--- config.mk ---
export PLATFORM = asap7
export DESIGN_NAME = iterative_multiplier
export DESIGN_NICKNAME = d
export VERILOG_FILES = /design/src/rtl/iterative_multiplier.sv
export SDC_FILE = /design/constraint.sdc
export NUM_CORES = 1
export LEC_CHECK = 0
export ABC_AREA = 1
export BUFFER_PORTS_ARGS = -buffer_cell BUFx4_ASAP7_75t_R
export CAP_MARGIN = 10
export CORE_UTILIZATION = 50
export CORNER = TC
export DETAILED_ROUTE_END_ITERATION = 10
export GPL_TIMING_DRIVEN = 0
export PLACE_DENSITY = 0.81
export SLEW_MARGIN = 20
export SYNTH_ARGS = -nofsm -noshare
export SYNTH_HDL_FRONTEND = slang
export SYNTH_SLANG_ARGS = --single-unit
--- constraint.sdc ---
# times in ps, capacitances in fF
create_clock -name clk -period 500 [get_ports clk]
set_input_delay 50 -clock clk [delete_from_list [all_inputs] [get_ports clk]]
set_output_delay 50 -clock clk [all_outputs]
set_load 2 [all_outputs]
--- src/rtl/iterative_multiplier.sv ---
// RV32M multiply unit: radix-2 shift-add over XLEN cycles, then a sign-fix
// cycle that selects the low or high product half.
module iterative_multiplier #(
  parameter int unsigned XLEN = 32
) (
  input  logic            clk,
  input  logic            rst,
  input  logic            start,
  input  logic [XLEN-1:0] operand1,
  input  logic [XLEN-1:0] operand2,
  input  logic [1:0]      mul_opcode,
  output logic            busy,
  output logic            done,
  output logic [XLEN-1:0] result
);

  localparam int unsigned PW = 2 * XLEN;
  localparam int unsigned CW = $clog2(XLEN) + 1;

  typedef enum logic [1:0] {
    ST_IDLE = 2'b00,
    ST_CALC = 2'b01,
    ST_FIX  = 2'b10
  } state_e;

  typedef enum logic [1:0] {
    OP_MUL    = 2'b00,
    OP_MULH   = 2'b01,
    OP_MULHSU = 2'b10,
    OP_MULHU  = 2'b11
  } mul_op_e;

  state_e            state_q, state_d;
  mul_op_e           opcode_q, opcode_d;
  logic              neg_q, neg_d;
  logic [XLEN-1:0]   mcand_q, mcand_d;
  logic [XLEN-1:0]   mplier_q, mplier_d;
  logic [PW-1:0]     acc_q, acc_d;
  logic [CW-1:0]     cnt_q, cnt_d;
  logic              busy_q, busy_d;
  logic              done_q, done_d;
  logic [XLEN-1:0]   result_q, result_d;

  mul_op_e           op_in_c;
  logic              s1_c, s2_c;
  logic [XLEN-1:0]   mag1_c, mag2_c;
  logic [PW-1:0]     partial_c;
  logic [PW-1:0]     sum_c;
  logic [PW-1:0]     prod_c;
  logic              last_c;

  // Operand sign handling and datapath arithmetic.
  always_comb begin
    op_in_c   = mul_op_e'(mul_opcode);
    s1_c      = ((op_in_c == OP_MULH) || (op_in_c == OP_MULHSU)) && operand1[XLEN-1];
    s2_c      = (op_in_c == OP_MULH) && operand2[XLEN-1];
    mag1_c    = s1_c ? ((~operand1) + XLEN'(1)) : operand1;
    mag2_c    = s2_c ? ((~operand2) + XLEN'(1)) : operand2;
    partial_c = PW'(mcand_q) << cnt_q;
    sum_c     = mplier_q[0] ? (acc_q + partial_c) : acc_q;
    prod_c    = neg_q ? ((~acc_q) + PW'(1)) : acc_q;
    last_c    = (cnt_q == CW'(XLEN - 1));
  end

  // Next-state and register updates.
  always_comb begin
    state_d  = state_q;
    opcode_d = opcode_q;
    neg_d    = neg_q;
    mcand_d  = mcand_q;
    mplier_d = mplier_q;
    acc_d    = acc_q;
    cnt_d    = cnt_q;
    busy_d   = busy_q;
    done_d   = 1'b0;
    result_d = result_q;
    case (state_q)
      ST_IDLE: begin
        if (start) begin
          opcode_d = op_in_c;
          neg_d    = s1_c ^ s2_c;
          mcand_d  = mag1_c;
          mplier_d = mag2_c;
          acc_d    = '0;
          cnt_d    = '0;
          busy_d   = 1'b1;
          state_d  = ST_CALC;
        end
      end
      ST_CALC: begin
        acc_d    = sum_c;
        mplier_d = mplier_q >> 1;
        cnt_d    = cnt_q + CW'(1);
        if (last_c) begin
          state_d = ST_FIX;
        end
      end
      ST_FIX: begin
        result_d = (opcode_q == OP_MUL) ? prod_c[XLEN-1:0] : prod_c[PW-1:XLEN];
        done_d   = 1'b1;
        busy_d   = 1'b0;
        state_d  = ST_IDLE;
      end
      default: begin
        state_d = ST_IDLE;
        busy_d  = 1'b0;
      end
    endcase
  end

  always_ff @(posedge clk or posedge rst) begin
    if (rst) begin
      state_q  <= ST_IDLE;
      opcode_q <= OP_MUL;
      neg_q    <= 1'b0;
      mcand_q  <= '0;
      mplier_q <= '0;
      acc_q    <= '0;
      cnt_q    <= '0;
      busy_q   <= 1'b0;
      done_q   <= 1'b0;
      result_q <= '0;
    end else begin
      state_q  <= state_d;
      opcode_q <= opcode_d;
      neg_q    <= neg_d;
      mcand_q  <= mcand_d;
      mplier_q <= mplier_d;
      acc_q    <= acc_d;
      cnt_q    <= cnt_d;
      busy_q   <= busy_d;
      done_q   <= done_d;
      result_q <= result_d;
    end
  end

  assign busy   = busy_q;
  assign done   = done_q;
  assign result = result_q;

endmodule

==> results of run 1 <==
## placed cells by master (no fill, tap or decap), types with 39 or more instances in the layout
cell,instances
BUFx2,100
AO21x1,167
NAND2x1,294
AND2x2,97
INVx1,394
TIEHIx1,173
AND3x1,77
OR3x1,39
NOR2x1,324
XOR2x2,159
NOR2x2,94
DFFASRHQNx1,173
OA21x2,73
AOI21x1,360
NAND2x2,82
OAI21x1,431
BUFx3,173
BUFx4,110
## power by group through the flow
stage | Sequential (uW) | Clock, uW | Combinational (uW)
2_1_floorplan | 838 | 0 | 4630
3_3_place_gp | 877 | 0 | 5350
3_5_place_dp | 876 | 0 | 5390
4_1_cts | 870 | 468 | 5810
5_1_grt | 891 | 481 | 6320
6_report | 881 | 466 | 6160
## flip-flops by register name (all words and copies together), names as in the netlist
register	flops
result	32
busy	1
opcode_q	2
cnt_q	6
done	1
acc_q	64
mcand_q	32
neg_q	1
state_q	2
mplier_q	32
## stage by stage
step                      total power (uW)   util
after floorplan                       5470      -
after CTS                             7150  0.577
after detailed placement              6270  0.544
final                                 7510  0.589
after global routing                  7700  0.589
after global placement                6220  0.543
## worst max-delay path by stage
stage	cells past startpoint	slack, ps	end	start
after global placement	20	-88	acc_q[63]	cnt_q[0]
after CTS	20	-45	acc_q[63]	cnt_q[0]
final	23	-57	acc_q[58]	cnt_q[0]
after detailed placement	20	-91	acc_q[59]	cnt_q[0]
after floorplan	20	-17	acc_q[60]	cnt_q[0]
after global routing	20	-68	acc_q[63]	cnt_q[0]
## synthesized netlist by cell type (11+ instances only)
master | count | share of area
NOR3x1 | 14 | 0.0063
BUFx6f | 13 | 0.0053
AO21x1 | 172 | 0.042
OAI21x1 | 431 | 0.14
OA21x2 | 73 | 0.021
XOR2x2 | 159 | 0.072
INVx1 | 412 | 0.051
AO22x1 | 29 | 0.011
NAND3x1 | 35 | 0.016
NOR2x1 | 393 | 0.097
AND4x1 | 26 | 0.0075
AOI22x1 | 16 | 0.0066
INVx2 | 13 | 0.0021
AND2x2 | 103 | 0.025
OR2x2 | 11 | 0.0027
BUFx3 | 14 | 0.0034
OAI22x1 | 14 | 0.0057
NAND2x2 | 29 | 0.012
NAND2x1 | 347 | 0.085
BUFx2 | 92 | 0.019
DFFASRHQNx1 | 173 | 0.18
AND3x1 | 78 | 0.019
NOR2x2 | 25 | 0.010
AOI21x1 | 360 | 0.12
OR3x1 | 39 | 0.0096
## worst max-delay path, stage by stage (launching register included)
cell and delay [ps]:
DFFASRHQNx1 61, BUFx6f 29, INVx8 16, BUFx3 21, NOR2x1 13, OAI21x1 23, AOI21x1 24, NAND2x1 27
INVx2 16, NOR2x2 23, BUFx3 28, NOR3x2 14, NOR2x2 23, NAND2x2 17, NOR2x1 17, INVx1 12
NOR2x1 13, NAND2x1 17, NAND2x1 24, AOI21x1 24, NOR2x1 27, BUFx3 24, NOR3x1 15, OAI21x1 15
## area by class of cell
cell class | count | area share
clock buffer | 17 | 0.0128
sequential | 173 | 0.158
multi-input combinational | 2394 | 0.638
tie | 173 | 0.0182
inverter | 428 | 0.0468
buffer | 149 | 0.0352
timing repair buffer | 284 | 0.0671
clock inverter | 15 | 0.00625
tap | 246 | 0.0173
## cell families (layout without fill, tap and decap cells)
logic type               count (synthesis)  count (layout)  share of synthesized area
AND/OR/NAND/NOR                       1115            1115                      0.295
buffers and inverters                  577             893                     0.0939
adder cells (fa/ha/maj)                  4               4                    0.00168
other                                    1             173                   0.000123
flip-flops                             173             173                      0.184
AO/OA/AOI/OAI                         1105            1105                      0.349
XOR/XNOR                               170             170                     0.0766
## per-layer routing
metal	share of wire	global-route usage	up-vias	wire length [um]
M4	0.14	0.0459	344	1460
M5	0.052	0.0514	28	533
M7	0.0012	0.00270	-	12
M6	0.0029	0.00194	6	30
M1	-	-	11100	-
M3	0.50	0.302	2618	5110
M2	0.31	0.317	16200	3140
## repair_timing
action | CTS | global route
setup buffers | 106 | 59
gates resized for setup | 101 | 52
pin swaps | 150 | 70
endpoints found under the hold margin | 55 | 1
gates cloned | 3 | 2
endpoints found under the setup margin | 66 | 64
hold buffers | 9 | 1
==> results.md, run 1 <==
* Post-DP HPWL at 8430 um
* Share of cells above drive strength 1 at 0.289
* Switching part of the total at 0.556
* Total grt overflow at 0
* H-tree Lvls at 4
* Status: finished with violations
* Yosys warning count at 1
* Fraction of the yosys area taken by sequential cells at 0.184
* Asr flop ratio synth at 1.00
* Fin Hold WS at 5.08 ps
* Sequential power share at 0.117
* Pleak at 0.337 uW
* GP Congestion at 0.701
* Clk_skew at 10.0 ps
* FILL cells at 3545
* Max Cap Viol at 0
* Worst reg-to-reg setup slack at -57 ps
* Initial Utilization at 0.505
* CTS tree: done
* Yosys reg bits at 173
* Rel. slew slack at 0.533
* Syn avg cell area at 0.113 um^2
* Primary FF master, synth: DFFASRHQNx1
* Clk sink count at 173
* 1st-iter DRT viols at 525
* Vias in the first global route at 26400
* Design area at 415 um^2
* Worst skew pair latency at 88 ps
* Dpl cell area at 383 um^2
* Site Rows at 98
* First-pass GRT wire length at 15000 um
* CP endpoint kind: flip-flop
* Critical path class: flip-flop to flip-flop
* CTS Root Cell: BUFx8
* Port Buffers at 102
* Largest net degree at the start of global routing at 66
* Multi-input gate area at 265 um^2
* Fin nets at 3690
* 1st-pass router iterations at 5
* Core area at 704 um^2
* Clk buf depth at 2
* Antenna Diode Count at 0
* WP data required at 564 ps
* RSZ-0062 raised after global routing: yes
* Hold Crit Endpoint: mcand_q[25]
* Total number of vias at 30300
* Pre-CTS WS at -91.0 ps
* Max Slew Vio Count at 0
* Hold path depth at 3
* Finished Layout Cells at 3879
* Cell area after synthesis at 356 um^2
* Critical R2R Launch: cnt_q[0]
* HP Start: operand1[25]
* Chip Height at 28.7 um
* Dpl cells at 3667
* Power Dens Cells at 18100 mW/mm^2
* Final Cycle Share at 1.11
* Internal Power at 3330 uW
* Worst r2r path cells at 23
* Worst-margin pin slew at 149 ps
* Antenna viol nets, final at 0
* Worst R2R End: acc_q[58]
* Fmax at 1.80 GHz
* Startpoint Class: flip-flop
* Comb power frac at 0.820
* Final WS setup at -57.0 ps
* Overall Global Routing Usage at 0.147
* Synth Instances at 3145
* TritonCTS Buffers at 17
* Crit path DAT at 621 ps
* FF/Latch Area at 65.6 um^2
* DIE AREA at 823 um^2
* Final worst path period need at 557 ps
* Setup TNS at -2140 ps
* Remaining DRCs at 0
* Critical Path Fanout Max at 8
* Library cells used by synthesis at 46
* Drt total wl at 10300 um
* CTS clk-pin slew, worst paths at 16 ps
* Die Wd at 28.7 um
* Ports at 103
* Area delta synth->final at 16.6%
* VDD IR max at 9.34 mV
* Clock network power share at 0.062
* Vias per std cell at 7.81
* Net Switching at 4170 uW
* Avg WL per Cell at 2.65 um
* Final hold violation count at 0
* Setup violations, final at 59
* Hold Path Class: primary input to flip-flop
* Failing checks: setup timing
Note: power is estimated with default switching activity, not from simulation.
==> run 2: changes to the inputs <==
--- a/config.mk
+++ b/config.mk
@@ -5,14 +5,13 @@
 export SDC_FILE = /design/constraint.sdc
 export NUM_CORES = 1
 export LEC_CHECK = 0
-export ABC_AREA = 1
 export BUFFER_PORTS_ARGS = -buffer_cell BUFx4_ASAP7_75t_R
 export CAP_MARGIN = 10
-export CORE_UTILIZATION = 50
+export CORE_UTILIZATION = 55
 export CORNER = TC
 export DETAILED_ROUTE_END_ITERATION = 10
 export GPL_TIMING_DRIVEN = 0
-export PLACE_DENSITY = 0.81
+export PLACE_DENSITY = 0.87
 export SLEW_MARGIN = 20
 export SYNTH_ARGS = -nofsm -noshare
 export SYNTH_HDL_FRONTEND = slang
==> run 2 against run 1 <==
Compared with the run above:
- the run still ends with setup timing unresolved
- wire length down 3.7%
- synthesized area down 14%
- flip-flop and latch count unchanged
- critical endpoint is now acc_q[61]
- largest cell class unchanged
- maximum frequency down 15%
- sequential share of layout area up 2.2 points
- synthesized cell count down 20%
- worst hold slack worse by 2.0 ps
- clock-buffer cell count up 1
- die area down 20%
- design area down 12%
- register-to-register slack worse by 97 ps
==> results.md, run 2 <==
* Overall Global Routing Usage at 0.175 (was 0.147)
* TritonCTS Buffers at 17 (unchanged)
* CP endpoint kind: flip-flop (unchanged)
* Clk_skew at 15.2 ps (was 10.0 ps)
* Synth Instances at 2519 (was 3145)
* Area delta synth->final at 18.4% (was 16.6%)
* M3 wire length at 4760 um (was 5110 um)
* Setup TNS at -6389 ps (was -2140 ps)
* WP data required at 564 ps (about the same)
* Antenna viol nets, final at 0 (unchanged)
* Fraction of the yosys area taken by sequential cells at 0.213 (was 0.184)
* Final WS setup at -154 ps (was -57.0 ps)
* Vias per std cell at 9.24 (was 7.81)
* Port Buffers at 102 (unchanged)
* FILL cells at 2506 (was 3545)
* CTS tree: done (unchanged)
* Hold Path Class: primary input to flip-flop (unchanged)
* Largest net degree at the start of global routing at 55 (was 66)
* Cell area after synthesis at 308 um^2 (was 356 um^2)
* M4 wire len at 1650 um (was 1460 um)
* Setup violations, final at 66 (was 59)
* Total number of vias at 29300 (was 30300)
* Worst-margin pin slew at 148 ps (was 149 ps)
* Area contributors post-synth: DFFASRHQNx1 (21%), XNOR2x2 (7.9%), AO21x1 (7.3%), OA21x2 (6.8%), AND3x1 (5.4%) (was DFFASRHQNx1 (18%), OAI21x1 (14%), AOI21x1 (12%), NOR2x1 (9.7%), NAND2x1 (8.5%))
* M2 wire length at 2670 um (was 3140 um)
* CTS clk-pin slew, worst paths at 15 ps (was 16 ps)
* Site Rows at 87 (was 98)
* Syn avg cell area at 0.122 um^2 (was 0.113 um^2)
* Remaining DRCs at 0 (unchanged)
* Primary FF master, synth: DFFASRHQNx1 (unchanged)
* Max Cap Viol at 0 (unchanged)
* Die Wd at 25.6 um (was 28.7 um)
* Asr flop ratio synth at 1.00 (unchanged)
* Commonest non-fill, non-tap cells in the layout: AO21x1 (243), OA21x2 (204), AND3x1 (175), DFFASRHQNx1 (173), TIEHIx1 (173) (was OAI21x1 (431), INVx1 (394), AOI21x1 (360), NOR2x1 (324), NAND2x1 (294))
* Cell taking the most area after synthesis: DFFASRHQNx1 (unchanged)
* Share of cells above drive strength 1 at 0.480 (was 0.289)
* Clk buf depth at 2 (unchanged)
* Yosys reg bits at 173 (unchanged)
* Failing checks: setup timing (unchanged)
* Core area at 554 um^2 (was 704 um^2)
* Worst reg-to-reg setup slack at -154 ps (was -57 ps)
* Top reg by flops: acc_q (unchanged)
* Avg WL per Cell at 3.12 um (was 2.65 um)
* Area share of the largest cell type after synthesis at 0.213 (was 0.184)
* CTS Root Cell: BUFx8 (unchanged)
* Final hold violation count at 0 (unchanged)
* Fmax at 1.53 GHz (was 1.80 GHz)
* Startpoint Class: flip-flop (unchanged)
* Final worst path period need at 654 ps (was 557 ps)
* 1st-pass router iterations at 5 (unchanged)
* Ports at 103 (unchanged)
* Most common cell after layout, fill and taps aside: AO21x1 (was OAI21x1)
* Finished Layout Cells at 3177 (was 3879)
* Critical path class: flip-flop to flip-flop (unchanged)
* Vias in the first global route at 25000 (was 26400)
* Final Cycle Share at 1.31 (was 1.11)
* 1st-iter DRT viols at 876 (was 525)
* Total grt overflow at 0 (unchanged)
* Status: finished with violations (unchanged)
* DIE AREA at 658 um^2 (was 823 um^2)
* Uppermost layer routed: M7 (unchanged)
* Clk sink count at 173 (unchanged)
* Antenna Diode Count at 0 (unchanged)
* Post-DP HPWL at 7710 um (was 8430 um)
* Rel. slew slack at 0.539 (was 0.533)
* Library cells used by synthesis at 44 (was 46)
* Fin nets at 3060 (was 3690)
* Max Slew Vio Count at 0 (unchanged)
* Most common cell in the synthesized netlist: AO21x1 (was OAI21x1)
* Worst skew pair latency at 93 ps (was 88 ps)
* Drt total wl at 9900 um (was 10300 um)
* Dpl cells at 2970 (was 3667)
* Yosys warning count at 1 (unchanged)
* Critical Path Fanout Max at 10 (was 8)
* RSZ-0062 raised after global routing: yes (unchanged)
* Commonest cells post-synth: AO21x1 (256), OA21x2 (204), AND3x1 (189) (was OAI21x1 (431), INVx1 (412), NOR2x1 (393))
* Chip Height at 25.6 um (was 28.7 um)
* First-pass GRT wire length at 14100 um (was 15000 um)
* H-tree Lvls at 4 (unchanged)
* Max reg flops at 64 (unchanged)
* Initial Utilization at 0.555 (was 0.505)
* Crit path DAT at 718 ps (was 621 ps)
* GP Congestion at 0.729 (was 0.701)
-- run 2: timing repair --
item / CTS / global route
pin swaps: 141 / 110
setup buffers: 123 / 51
endpoints found under the setup margin: 81 / 73
hold buffers: 9 / 0
cloned: 4 / 0
endpoints found under the hold margin: 41 / 0
gates resized for setup: 107 / 37
-- run 2: layout make-up --
| type | count | area (um^2) | share of cell area |
|---|---|---|---|
| Multi-Input combinational cell | 2010 | 226 | 0.622 |
| Sequential cell | 173 | 65.6 | 0.180 |
| Timing Repair Buffer | 286 | 29.3 | 0.0806 |
| Buffer | 159 | 14.1 | 0.0388 |
| Tie cell | 173 | 7.57 | 0.0208 |
| Inverter | 170 | 7.55 | 0.0207 |
| Clock buffer | 18 | 5.51 | 0.0151 |
| Tap cell | 174 | 5.07 | 0.0139 |
| Clock inverter | 14 | 3.12 | 0.00856 |
-- run 2: cell families (layout without fill, tap and decap cells) --
kind of cell / Yosys count / count (layout) / synth area share
XOR/XNOR: 191 / 191 / 0.0996
other: 1 / 173 / 0.000142
buffers and inverters: 335 / 647 / 0.0634
flip-flops: 173 / 173 / 0.213
adder cells (fa/ha/maj): 37 / 37 / 0.0160
AO/OA/AOI/OAI: 929 / 929 / 0.350
AND/OR/NAND/NOR: 853 / 853 / 0.257
-- run 2: stage by stage --
| step | hold slack [ps] | area [um^2] | utilization | setup WS [ps] |
|---|---|---|---|---|
| 2_1_floorplan | 54.4 | 318 | - | -141 |
| 3_3_place_gp | 56.1 | 333 | 0.601 | -206 |
| 3_5_place_dp | 56.7 | 335 | 0.604 | -209 |
| 4_1_cts | 3.56 | 359 | 0.648 | -144 |
| 5_1_grt | 2.45 | 364 | 0.657 | -158 |
| 6_report | 3.10 | 364 | 0.657 | -154 |
-- run 2: worst paths after layout --
check / cells past startpoint / startpoint / endpoint
min in group asynchronous: 4 / rst / acc_q[1]
worst max-delay path: 16 / cnt_q[0] / acc_q[61]
worst max register to register: 16 / cnt_q[0] / acc_q[61]
worst min-delay path: 4 / operand1[17] / mcand_q[17]
max in group asynchronous: 6 / rst / acc_q[7]
worst min register to register: 1 / mplier_q[21] / mplier_q[21]
-- run 2: per-layer routing --
| metal | vias up | track usage |
|---|---|---|
| M7 | - | 0.0156 |
| M5 | 54 | 0.0777 |
| M6 | 28 | 0.00606 |
| M3 | 3499 | 0.356 |
| M4 | 594 | 0.0549 |
| M1 | 9986 | - |
| M2 | 15200 | 0.354 |
-- run 2: worst max-delay path, cell delays in order (launching register included) --
cell and delay, ps:
DFFASRHQNx1 73, INVx1 33, BUFx2 44, BUFx3 41, OR3x1 29, AND3x2 42
OA31x2 42, XNOR2x2 43, AND2x2 30, NAND2x1 33, OR2x2 31, NOR3x1 17
OR5x1 59, AO31x2 25, XOR2x2 34, AND3x1 25, AO21x1 16
Power of run 2 is not shown: default switching activity piles up to over one toggle a cycle in this logic, so the estimate is an artifact.
==> run 3: changes to the inputs <==
--- a/config.mk
+++ b/config.mk
@@ -7,11 +7,11 @@
 export LEC_CHECK = 0
 export BUFFER_PORTS_ARGS = -buffer_cell BUFx4_ASAP7_75t_R
 export CAP_MARGIN = 10
-export CORE_UTILIZATION = 55
+export CORE_UTILIZATION = 57
 export CORNER = TC
 export DETAILED_ROUTE_END_ITERATION = 10
 export GPL_TIMING_DRIVEN = 0
-export PLACE_DENSITY = 0.87
+export PLACE_DENSITY = 0.9
 export SLEW_MARGIN = 20
 export SYNTH_ARGS = -nofsm -noshare
 export SYNTH_HDL_FRONTEND = slang
==> constraint.sdc (replaced) <==
# times in ps, capacitances in fF
create_clock -name clk -period 500 [get_ports clk]
set_input_delay 50 -clock clk [delete_from_list [all_inputs] [get_ports clk]]
set_output_delay 50 -clock clk [all_outputs]
set_load 10 [all_outputs]
==> run 3 against run 2 <==
Compared with the run above:
- the flow still finishes with violations (setup timing)
- critical path depth rose by 2
- global-route usage increased by 0.63 points
- register-to-register slack worse by 9 ps
- first-iteration DRC count down 5.3%
- via count increased by 1.5%
- clock skew up 18 ps
- core utilization up 2.8 points
- setup slack got worse by 8.7 ps
- flip-flop and latch count is the same
- critical endpoint is now acc_q[43]
- highest routed layer unchanged
==> results.md, run 3 (same netlist as run 2, synthesis figures left out) <==
* RSZ-0062 raised after global routing: yes (unchanged)
* Final WS setup at -163 ps (was -154 ps)
* Crit path top cell by count: AO221x1
* Pre-CTS WS at -212 ps (was -209 ps)
* Slowest stage delay, CP at 76 ps (was 73 ps)
* Total number of vias at 29800 (was 29300)
* Vias in the first global route at 25600 (was 25000)
* CTS tree: done (unchanged)
* Top reg by flops: acc_q (unchanged)
* Crit path DAT at 722 ps (was 718 ps)
* Antenna Diode Count at 0 (unchanged)
* Fin nets at 3085 (was 3060)
* H-tree Lvls at 4 (unchanged)
* Drt total wl at 10200 um (was 9900 um)
* Fin Hold WS at 1.21 ps (was 3.10 ps)
* Port Buffers at 102 (unchanged)
* Finished Layout Cells at 3198 (was 3177)
* Setup violations, final at 72 (was 66)
* Final worst path period need at 663 ps (was 654 ps)
* Max Slew Vio Count at 0 (unchanged)
* Core area at 532 um^2 (was 554 um^2)
* CP endpoint kind: flip-flop (unchanged)
* Status: finished with violations (unchanged)
* Startpoint Class: flip-flop (unchanged)
* Most common cell after layout, fill and taps aside: AO21x1 (unchanged)
* Clk buf depth at 2 (unchanged)
* Max reg flops at 64 (unchanged)
* Uppermost layer routed: M7 (unchanged)
* Critical Path Fanout Max at 7 (was 10)
* Worst skew pair latency at 106 ps (was 93 ps)
* Post-DP HPWL at 7650 um (was 7710 um)
* Final hold violation count at 0 (unchanged)
* Total grt overflow at 0 (unchanged)
* Vias per std cell at 9.31 (was 9.24)
* Remaining DRCs at 0 (unchanged)
* Hold Path Class: primary input to flip-flop (unchanged)
* Worst-margin pin slew at 142 ps (was 148 ps)
* Rel. slew slack at 0.558 (was 0.539)
* Fmax at 1.51 GHz (was 1.53 GHz)
* GP Congestion at 0.720 (was 0.729)
* Failing checks: setup timing (unchanged)
* 1st-pass router iterations at 6 (was 5)
* Clk sink count at 173 (unchanged)
* Overall Global Routing Usage at 0.181 (was 0.175)
* CTS clk-pin slew, worst paths at 15 ps (about the same)
* Die Wd at 25.2 um (was 25.6 um)
* Chip Height at 25.2 um (was 25.6 um)
* Dpl cells at 2965 (was 2970)
* First-pass GRT wire length at 14400 um (was 14100 um)
* 1st-iter DRT viols at 830 (was 876)
* Site Rows at 85 (was 87)
* Initial Utilization at 0.579 (was 0.555)
* M3 wire length at 4750 um (was 4760 um)
* Area delta synth->final at 18.4% (about the same)
* WP data required at 559 ps (was 564 ps)
* Largest net degree at the start of global routing at 74 (was 55)
* Avg WL per Cell at 3.18 um (was 3.12 um)
* Worst-path cell chain: BUFx6f > BUFx12f > BUFx12f > AND4x2 > BUFx3 > OA211x2 > OA211x2 > OR3x1 > AO32x1 > AO221x1 > AO221x1 > AO21x2 > AO21x1 > AO221x1 > BUFx3 > XOR2x2 > AND3x1 > AO21x1 (was INVx1 > BUFx2 > BUFx3 > OR3x1 > AND3x2 > OA31x2 > XNOR2x2 > AND2x2 > NAND2x1 > OR2x2 > NOR3x1 > OR5x1 > AO31x2 > XOR2x2 > AND3x1 > AO21x1)
* Clk_skew at 33.2 ps (was 15.2 ps)
* Share of cells above drive strength 1 at 0.482 (was 0.480)
* CTS Root Cell: BUFx8 (unchanged)
* Commonest non-fill, non-tap cells in the layout: AO21x1 (245), OA21x2 (204), AND3x1 (176), DFFASRHQNx1 (173), TIEHIx1 (173) (was AO21x1 (243), OA21x2 (204), AND3x1 (175), DFFASRHQNx1 (173), TIEHIx1 (173))
* Slowest cell on the critical path: DFFASRHQNx1 (unchanged)
* Max Cap Viol at 0 (unchanged)
* Final Cycle Share at 1.33 (was 1.31)
* DIE AREA at 637 um^2 (was 658 um^2)
* TritonCTS Buffers at 17 (unchanged)
* Antenna viol nets, final at 0 (unchanged)
* M4 wire len at 1760 um (was 1650 um)
* M2 wire length at 2630 um (was 2670 um)
* Ports at 103 (unchanged)
* Critical path class: flip-flop to flip-flop (unchanged)
## run 3: final timing paths
check | startpoint | to | slack, ps | depth (start not counted)
worst min register to register | mplier_q[26] | mplier_q[26] | 56 | 1
worst max register to register | cnt_q[1] | acc_q[43] | -163 | 18
max in group asynchronous | rst | acc_q[16] | 365 | 5
worst min-delay path | operand1[22] | mcand_q[22] | 1 | 3
min in group asynchronous | rst | acc_q[54] | 7 | 4
worst max-delay path | cnt_q[1] | acc_q[43] | -163 | 18
## run 3: cell type report
type / count / area (um^2)
clock buffer: 22 / 6.07
tie: 173 / 7.57
inverter: 170 / 7.54
multi-input combinational: 2010 / 226
tap: 170 / 4.96
timing repair buffer: 309 / 30.3
sequential: 173 / 65.6
clock inverter: 10 / 1.76
fill: 2281 / 167
buffer: 161 / 14.4
## run 3: timing repair
item	CTS	global route
pin swaps	138	94
setup endpoints to repair	83	76
hold buffers	12	23
hold endpoints to repair	63	41
cloned	6	0
gates resized for setup	93	42
setup buffers	129	41
## run 3: routing by layer
layer | vias to the layer above | GRT usage
M1 | 10000 | -
M2 | 15200 | 0.363
M3 | 3796 | 0.360
M4 | 668 | 0.0604
M5 | 43 | 0.0996
M6 | 22 | 0.00264
M7 | - | 0.0110
## run 3: worst max-delay path: cells and delay by family, from the launching register on
kind / cells / cell delay, ps
compound gates: 9 / 302
buf+inv: 5 / 119
xor+xnor: 1 / 34
flops: 1 / 76
simple gates: 3 / 79
## run 3: per-stage QoR
stage                      util  setup TNS [ps]  area [um^2]
after global routing      0.685           -7692          364
after global placement    0.627           -8311          333
after CTS                 0.673           -5794          358
after floorplan               -           -4281          318
final                     0.685           -7351          364
after detailed placement  0.628           -8880          334
Power of run 3 is left out for the same reason.
